### src/rtl/hsi_element_streamer_if.sv
// rtl/hsi_element_streamer_if.sv - library read bus and element stream between streamer, memory and MSE block
interface hsi_element_streamer_if #(
    parameter int WORD_WIDTH = 32,
    parameter int LIB_ADDR   = 8,
    parameter int WPV_ADDR   = 6
);
    logic                         lib_rd_en;
    logic [LIB_ADDR+WPV_ADDR-1:0] lib_rd_addr;
    logic [WORD_WIDTH-1:0]        lib_rd_data;
    logic                         element_valid;
    logic                         element_start;
    logic                         element_last;
    logic [LIB_ADDR-1:0]          vctr_ref;
    logic [WORD_WIDTH-1:0]        element_a;
    logic [WORD_WIDTH-1:0]        element_b;

    modport master (
        output lib_rd_en, lib_rd_addr,
        input  lib_rd_data,
        output element_valid, element_start, element_last, vctr_ref, element_a, element_b
    );

    modport slave (
        input  lib_rd_en, lib_rd_addr,
        output lib_rd_data,
        input  element_valid, element_start, element_last, vctr_ref, element_a, element_b
    );
endinterface

### src/rtl/hsi_element_streamer.sv
// rtl/hsi_element_streamer.sv - pairs a buffered pixel vector with each library vector for the MSE pipeline
module hsi_element_streamer #(
    parameter  int WORD_WIDTH       = 32,
    parameter  int DATA_WIDTH       = 16,
    parameter  int HSI_BANDS        = 128,
    parameter  int HSI_LIBRARY_SIZE = 256,
    localparam int WPV              = HSI_BANDS * DATA_WIDTH / WORD_WIDTH,
    localparam int WPV_ADDR         = $clog2(WPV),
    localparam int LIB_ADDR         = $clog2(HSI_LIBRARY_SIZE)
) (
    input  logic                  clk,
    input  logic                  rst,
    input  logic                  pxl_wr_en,
    input  logic [WPV_ADDR-1:0]   pxl_wr_addr,
    input  logic [WORD_WIDTH-1:0] pxl_wr_data,
    input  logic                  start,
    input  logic [LIB_ADDR:0]     lib_size,
    output logic                  busy,
    output logic                  done,
    hsi_element_streamer_if.master bus
);
    typedef enum logic [1:0] {IDLE, STREAM, DRAIN, DONE} state_t;

    state_t                state, state_nxt;
    logic [LIB_ADDR:0]     eff_size, eff_clamped;
    logic [LIB_ADDR-1:0]   v;
    logic [WPV_ADDR-1:0]   w;
    logic                  last_rd, rd_en;
    logic [WORD_WIDTH-1:0] pixel_buf [WPV];
    logic                  valid_q, start_q, last_q;
    logic [LIB_ADDR-1:0]   vref_q;
    logic [WORD_WIDTH-1:0] elem_a_q;

    assign eff_clamped = (lib_size > (LIB_ADDR+1)'(HSI_LIBRARY_SIZE))
                         ? (LIB_ADDR+1)'(HSI_LIBRARY_SIZE) : lib_size;
    assign last_rd     = ({1'b0, v} == eff_size - (LIB_ADDR+1)'(1))
                         && (w == WPV_ADDR'(WPV - 1));

    always_ff @(posedge clk or posedge rst) begin
        if (rst) state <= IDLE;
        else     state <= state_nxt;
    end

    // An empty sweep passes through DRAIN so done lands two cycles after start.
    always_comb begin
        state_nxt = state;
        rd_en     = 1'b0;
        busy      = 1'b1;
        done      = 1'b0;
        case (state)
            IDLE: begin
                busy = 1'b0;
                if (start) state_nxt = (eff_clamped == '0) ? DRAIN : STREAM;
            end
            STREAM: begin
                rd_en = 1'b1;
                if (last_rd) state_nxt = DRAIN;
            end
            DRAIN: state_nxt = DONE;
            DONE: begin
                done      = 1'b1;
                state_nxt = IDLE;
            end
            default: state_nxt = IDLE;
        endcase
    end

    always_ff @(posedge clk or posedge rst) begin
        if (rst) begin
            eff_size <= '0;
            v        <= '0;
            w        <= '0;
        end else if (state == IDLE && start) begin
            eff_size <= eff_clamped;
            v        <= '0;
            w        <= '0;
        end else if (state == STREAM && !last_rd) begin
            if (w == WPV_ADDR'(WPV - 1)) begin
                w <= '0;
                v <= v + LIB_ADDR'(1);
            end else begin
                w <= w + WPV_ADDR'(1);
            end
        end
    end

    // Writes only land while idle, so the vector cannot change under a sweep.
    always_ff @(posedge clk) begin
        if (pxl_wr_en && state == IDLE) pixel_buf[pxl_wr_addr] <= pxl_wr_data;
    end

    always_ff @(posedge clk or posedge rst) begin
        if (rst) begin
            valid_q  <= 1'b0;
            start_q  <= 1'b0;
            last_q   <= 1'b0;
            vref_q   <= '0;
            elem_a_q <= '0;
        end else begin
            valid_q <= rd_en;
            if (rd_en) begin
                start_q  <= (w == '0);
                last_q   <= (w == WPV_ADDR'(WPV - 1));
                vref_q   <= v;
                elem_a_q <= pixel_buf[w];
            end
        end
    end

    assign bus.lib_rd_en     = rd_en;
    assign bus.lib_rd_addr   = {v, w};
    assign bus.element_valid = valid_q;
    assign bus.element_start = start_q;
    assign bus.element_last  = last_q;
    assign bus.vctr_ref      = vref_q;
    assign bus.element_a     = elem_a_q;
    assign bus.element_b     = valid_q ? bus.lib_rd_data : '0;
endmodule

### src/flat_wrapper.sv
// flat-port wrapper written by rule: the top's interface ports become plain ports
module hsi_element_streamer_flat 
#(
    parameter  int WORD_WIDTH       = 32,
    parameter  int DATA_WIDTH       = 16,
    parameter  int HSI_BANDS        = 128,
    parameter  int HSI_LIBRARY_SIZE = 256,
    localparam int WPV              = HSI_BANDS * DATA_WIDTH / WORD_WIDTH,
    localparam int WPV_ADDR         = $clog2(WPV),
    localparam int LIB_ADDR         = $clog2(HSI_LIBRARY_SIZE)
)
  (clk, rst, pxl_wr_en, pxl_wr_addr, pxl_wr_data, start, lib_size, busy, done, bus_lib_rd_en, bus_lib_rd_addr, bus_lib_rd_data, bus_element_valid, bus_element_start, bus_element_last, bus_vctr_ref, bus_element_a, bus_element_b);
  hsi_element_streamer_if #(.WORD_WIDTH(WORD_WIDTH)) bus_i ();
  input  logic clk;
  input  logic rst;
  input  logic pxl_wr_en;
  input  logic [WPV_ADDR-1:0] pxl_wr_addr;
  input  logic [WORD_WIDTH-1:0] pxl_wr_data;
  input  logic start;
  input  logic [LIB_ADDR:0] lib_size;
  output logic busy;
  output logic done;
  output wire logic [$bits(bus_i.lib_rd_en)-1:0] bus_lib_rd_en;
  output wire logic [$bits(bus_i.lib_rd_addr)-1:0] bus_lib_rd_addr;
  input wire logic [$bits(bus_i.lib_rd_data)-1:0] bus_lib_rd_data;
  output wire logic [$bits(bus_i.element_valid)-1:0] bus_element_valid;
  output wire logic [$bits(bus_i.element_start)-1:0] bus_element_start;
  output wire logic [$bits(bus_i.element_last)-1:0] bus_element_last;
  output wire logic [$bits(bus_i.vctr_ref)-1:0] bus_vctr_ref;
  output wire logic [$bits(bus_i.element_a)-1:0] bus_element_a;
  output wire logic [$bits(bus_i.element_b)-1:0] bus_element_b;
  assign bus_lib_rd_en = bus_i.lib_rd_en;
  assign bus_lib_rd_addr = bus_i.lib_rd_addr;
  assign bus_i.lib_rd_data = bus_lib_rd_data;
  assign bus_element_valid = bus_i.element_valid;
  assign bus_element_start = bus_i.element_start;
  assign bus_element_last = bus_i.element_last;
  assign bus_vctr_ref = bus_i.vctr_ref;
  assign bus_element_a = bus_i.element_a;
  assign bus_element_b = bus_i.element_b;
  hsi_element_streamer #(.WORD_WIDTH(WORD_WIDTH), .DATA_WIDTH(DATA_WIDTH), .HSI_BANDS(HSI_BANDS), .HSI_LIBRARY_SIZE(HSI_LIBRARY_SIZE)) u_core (.clk(clk), .rst(rst), .pxl_wr_en(pxl_wr_en), .pxl_wr_addr(pxl_wr_addr), .pxl_wr_data(pxl_wr_data), .start(start), .lib_size(lib_size), .busy(busy), .done(done), .bus(bus_i));
endmodule
### config.mk
export PLATFORM = asap7
export DESIGN_NAME = hsi_element_streamer_flat
export DESIGN_NICKNAME = d
export VERILOG_FILES = /design/src/rtl/hsi_element_streamer_if.sv /design/src/rtl/hsi_element_streamer.sv /design/src/flat_wrapper.sv
export SDC_FILE = /design/constraint.sdc
export NUM_CORES = 2
export LEC_CHECK = 0
export ABC_AREA = 1
export CAP_MARGIN = 20
export CORE_MARGIN = 0.75
export CORE_UTILIZATION = 35
export CORNER = TC
export DETAILED_ROUTE_END_ITERATION = 10
export DONT_BUFFER_PORTS = 1
export PLACE_DENSITY = 0.48
export SETUP_SLACK_MARGIN = 20.0
export SYNTH_ARGS = -nofsm -noshare
export SYNTH_HDL_FRONTEND = slang
export SYNTH_SLANG_ARGS = --single-unit
### constraint.sdc
# times in ps, capacitances in fF
create_clock -name clk -period 575 [get_ports clk]
set_input_delay 86.25 -clock clk [delete_from_list [all_inputs] [get_ports clk]]
set_output_delay 86.25 -clock clk [all_outputs]
set_load 0.5 [all_outputs]
Word-level counts from Yosys, hierarchy flattened
Memory sizes are Yosys's and may differ from the RTL's. A register that Yosys moved wholly into a read port is not among the register bits.
Index checks and enable logic that the tools add are counted.
{ "totals": {"register_bits": 36, "out_inout_bits": 92, "word_cells": 49, "memories": 1, "mem_bits_rw": 2048, "in_bits": 83} }
{ "classes": {"muxes": 17, "n_reduce_logical": 12, "n_addsub": 3, "eq_ne": 7, "magnitude_cmp": 1} }
{ "memory_table": {"columns": ["name", "depth", "word_bits", "read_ports", "rd_ports_with_merged_regs", "write_ports", "line_no", "source"], "rows": [
  ["u_core.pixel_buf", 64, 32, 1, 1, 1, "hsi_element_streamer.sv:29", "logic [WORD_WIDTH-1:0] pixel_buf [WPV];"]
]} }
{ "op_table": {"columns": ["cell", "n"], "rows": [
  ["$mux 32", 1],
  ["$mux 8", 3],
  ["$mux 6", 3],
  ["$eq 8x9->1", 1],
  ["$gt 9x9->1 const B", 1],
  ["$logic_not 9->1", 1],
  ["$mux 9", 1],
  ["$sub 9x1->9 const B", 1],
  ["$add 8x1->8 const B", 1],
  ["$pmux 2 s4", 1],
  ["$add 6x1->6 const B", 1],
  ["$eq 6x6->1 const B", 1],
  ["$logic_not 6->1", 1],
  ["$mux 2", 3],
  ["$mux 1", 5],
  ["$eq 2x2->1 const B", 2],
  ["$logic_and 1x1->1", 4],
  ["$reduce_and 2->1", 2],
  ["$reduce_bool 2->1", 2],
  ["$eq 2x1->1 const B", 1],
  ["$logic_not 2->1", 1],
  ["$ne 2x1->1 const B", 1],
  ["$ne 2x2->1 const B", 1],
  ["$logic_not 1->1", 1]
]} }

Longest topological paths before layout
{ "depth": {"depth_word": 7, "ltp_mapped": 13, "ltp_nobuf": 13} }

Worst setup path before layout
OpenSTA, ideal clock, no wires.
{ "synth_path": {"path_type": "reg2reg", "startpoint": "register u_core.eff_size[0]", "endpoint": "register u_core.v[0]", "required_ps": 552.4, "path_stages_with_launch": 11, "path_buffers": 0, "slack_ps": 249.0, "arrival_ps": 303.4, "period_less_slack_ps": 326.0, "setup_time_ps": 22.6, "path_cell_list": "DFFASRHQNx1 NAND3x2 NOR2x2 NAND2x2 NAND2x1 XOR2x2 NAND2x1 NOR2x1 AOI21x1 NOR2x1 NOR2x1"} }
{ "synth_between": {"elab_chain_len": 7} }
{ "synth_lines": {"columns": ["item", "line_no", "source"], "rows": [
  ["start: declaration", "hsi_element_streamer.sv:25", "logic [LIB_ADDR:0] eff_size, eff_clamped;"],
  ["start signal: assignment", "hsi_element_streamer.sv:74", "eff_size <= eff_clamped;"],
  ["$sub 9x1->9", "hsi_element_streamer.sv:36", "assign last_rd = ({1'b0, v} == eff_size - (LIB_ADDR+1)'(1))"],
  ["$eq 8x9->1", "hsi_element_streamer.sv:36", null],
  ["$logic_and 1x1->1", "hsi_element_streamer.sv:37", "&& (w == WPV_ADDR'(WPV - 1));"],
  ["$logic_not 1->1", "hsi_element_streamer.sv:77", "end else if (state == STREAM && !last_rd) begin"],
  ["$logic_and 1x1->1", "hsi_element_streamer.sv:77", null],
  ["$reduce_bool 2->1 (no source line)", null, null],
  ["$reduce_and 2->1 (no source line)", null, null],
  ["end signal: assignment", "hsi_element_streamer.sv:80", "v <= v + LIB_ADDR'(1);"],
  ["end: declaration", "hsi_element_streamer.sv:26", "logic [LIB_ADDR-1:0] v;"]
]} }
Every way passes these cells.
A chain may end at the register's enable or synchronous reset.

Worst setup path after layout
{ "layout_path": {"startpoint": "register u_core.state[0]", "endpoint": "memory u_core.pixel_buf[55][26]"} }
{ "layout_between": {"elab_chain_len": 4} }
{ "layout_lines": {"columns": ["item", "line_no", "source"], "rows": [
  ["start: declaration", "hsi_element_streamer.sv:24", "state_t state, state_nxt;"],
  ["start signal: assignment", "hsi_element_streamer.sv:41", "else state <= state_nxt;"],
  ["$logic_not 2->1", "hsi_element_streamer.sv:89", "if (pxl_wr_en && state == IDLE) pixel_buf[pxl_wr_addr] <= pxl_wr_data;"],
  ["$logic_and 1x1->1", "hsi_element_streamer.sv:89", null],
  ["$mux 1", "hsi_element_streamer.sv:89", null],
  ["$mux 1 (implied by the code)", "hsi_element_streamer.sv:89", null],
  ["end: declaration", "hsi_element_streamer.sv:29", null]
]} }
Every way passes these cells.

==> results.sh <==
export IMPL_layout_common_cells="AO21x1, DFFHQNx1, OA21x2, NAND2x1, INVx1"
export IMPL_min_period_over_period_pct=89.6
export IMPL_die_w_um=65.6
export IMPL_ioPinCount=175
export IMPL_synth_area_mm2=0.00144
export IMPL_fp_coreArea_mm2=0.00410
export IMPL_cts_buffers=123
export IMPL_gp_congestion=0.571
export IMPL_power_density_mw_per_mm2=11300
export IMPL_totalNegativeSetupSlack_ps=0
export IMPL_cap_violations=0
export IMPL_fin_worst_skew_ps=17.9
export IMPL_root_buffer="BUFx16f"
export IMPL_portBuffers=0
export IMPL_setup_viol=0
export IMPL_synth_area_leaders="DFFHQNx1, AO21x1, OA21x2"
export IMPL_design_area_mm2=0.00150
export IMPL_maxSlewHeadroom_pct=8.52
export IMPL_drt_m2_wl_um=19100
export IMPL_syn_area_per_cell_um2=0.126
export IMPL_tritoncts="built"
export IMPL_layout_commonest_cell="AO21x1"
export IMPL_end_kind="flip-flop"
export IMPL_ys_ff_latch=2116
export IMPL_grt_first_pass_wirelength_um=60600
export IMPL_hold_buffers=93
export IMPL_drive_gt1_share_pct=25.5
export IMPL_avgViaCountPerCell=8.59
export IMPL_drtIter0Drc=1675
export IMPL_dieHeight_um=65.6
export IMPL_placed_area_mm2=0.00143
export IMPL_num_rows=237
export IMPL_crit_fanout=23
export IMPL_path_class="reg -> reg"
export IMPL_fmax_mhz=1940
export IMPL_cts_sinks=2116
export IMPL_async_reset_ff_share_pct=3.21
export IMPL_dr_pass1_iters=4
export IMPL_ys_types=39
export IMPL_worstMarginPinSlew_ps=293
export IMPL_wl_um=44300
export IMPL_synth_top_cell_area_share_pct=41.6
export IMPL_slew_violations=0
export IMPL_nNetsFinal=11100
export IMPL_status="completed"
export IMPL_synth_area_leader_cell="DFFHQNx1"
export IMPL_initial_core_util_pct=35.1
export IMPL_finalHoldViolations=0
export IMPL_crit_path_start_kind="flip-flop"
export IMPL_fin_crit_ps=515
export IMPL_grt_max_degree=147
export IMPL_required_ps=687
export IMPL_antenna_cells=0
export IMPL_whs_ps=21.5
export IMPL_rsz0062_at_grt="false"
export IMPL_m4_length_um=3880
export IMPL_yosysSeqAreaShare_pct=43.4
export IMPL_max_vdd_ir_drop_v=0.00445
export IMPL_grt_usage_pct=11.8
export IMPL_cts_htree_levels=3
export IMPL_worstPathArrival_ps=627
export IMPL_area_growth_pct=4.55
export IMPL_post_cts_setup_buffers=0
export IMPL_ant_nets=0
export IMPL_m3_length_um=20400
export IMPL_gr_total_overflow=0
export IMPL_fillers=19100
export IMPL_netlist_instances=11400
export IMPL_cts_buffer_depth=4
export IMPL_ys_flop_type="DFFHQNx1"
export IMPL_ys_warn_count=1
export IMPL_dieArea_mm2=0.00430
export IMPL_drc=0
export IMPL_vias=102000
export IMPL_clk_pin_slew_ps=20
export IMPL_grt_pass1_vias=86000
export IMPL_insertion_delay_ps=136
export IMPL_hold_path_class="in -> reg"
export IMPL_hpwl_um=27100
export IMPL_leakage_uw=1.45
export IMPL_post_drt_wl_per_cell_um=3.73
[sequential cells by signal, indices dropped and copies added (netlist names)]
signal	cells
u_core.pixel_buf	2048
u_core.bus.element_a	32
u_core.eff_size	9
u_core.bus.vctr_ref	8
u_core.v	8
u_core.w	6
u_core.state	2
u_core.bus.element_last	1
u_core.bus.element_start	1
u_core.bus.element_valid	1
[logic make-up after synthesis]
kind of cell / after synthesis / synth area share [%]
compound gates: 4755 / 32.1
xor+xnor: 13 / 0.148
buf+inv: 1929 / 8.08
flops: 2116 / 43.4
other cells: 1 / 0.00304
simple gates: 2603 / 16.3
[worst paths after layout]
kind	slack (ps)	cells past startpoint	startpoint	end
min in group asynchronous	33	5	rst	u_core.bus.element_a[13]
max in group asynchronous	474	5	rst	u_core.w[0]
worst max-delay path	60	7	u_core.state[0]	u_core.pixel_buf[55][26]
worst min register to register	65	2	u_core.pixel_buf[25][21]	u_core.pixel_buf[25][21]
worst min-delay path	21	4	pxl_wr_data[18]	u_core.pixel_buf[31][18]
worst max register to register	60	7	u_core.state[0]	u_core.pixel_buf[55][26]
[layer usage]
| layer | vias up | global-route usage (%) |
|---|---|---|
| M7 | - | 0 |
| M6 | 4 | 0.0639 |
| M5 | 14 | 1.58 |
| M4 | 460 | 2.78 |
| M3 | 5394 | 23.1 |
| M2 | 59400 | 30.2 |
| M1 | 36700 | - |
[cell type report]
type                    instances  area, um2  area share (%)
clock buffers                 196       65.4            4.36
tie cells                      68       2.97           0.198
multi-input cells            7371        697            46.4
well taps                     713       20.8            1.38
clock inverters                23       2.62           0.175
repair buffers                470       49.3            3.28
inverters                     910       40.3            2.69
flip-flops and latches       2116        623            41.5
[report_power, final]
part           internal, uW  total [uW]  leakage (uW)  switching (uW)
Sequential             5470        5820         0.456             346
Combinational          3210        6920         0.891            3710
Clock                  2530        4170         0.107            1640
[cells in the mapped netlist (2+ instances only)]
library cell	n
AO21x1	2314
DFFHQNx1	2048
OA21x2	1903
NAND2x1	1361
BUFx2	964
INVx1	903
NOR2x1	879
AOI21x1	205
OAI21x1	201
AND2x2	144
AO22x1	117
AND3x1	98
DFFASRHQNx1	68
NAND2x2	67
BUFx3	29
OR3x1	23
BUFx5	12
BUFx6f	11
NOR3x1	11
NOR2x2	10
XOR2x2	9
AO221x1	7
INVx2	6
AOI211x1	5
NAND3x1	5
XOR2x1	3
BUFx4	2
[through the flow]
stage	std cells	total power, uW	setup WS (ps)	util (%)
2_1_floorplan	11500	11600	249	-
3_3_place_gp	11600	12800	66.5	34.8
3_5_place_dp	11600	12800	70.3	34.8
4_1_cts	11900	16900	55.6	36.6
5_1_grt	11900	17400	47.0	36.6
6_report	11900	16900	59.8	36.6
[worst max-delay path: stages, from the launching register on]
cell and delay, ps:
DFFASRHQNx1 78, AND3x1 50, AND2x2 35, AND3x1 100, NAND2x2 97, BUFx3 63, NAND2x1 17, OA21x2 23
(Power assumes the default switching activity.)
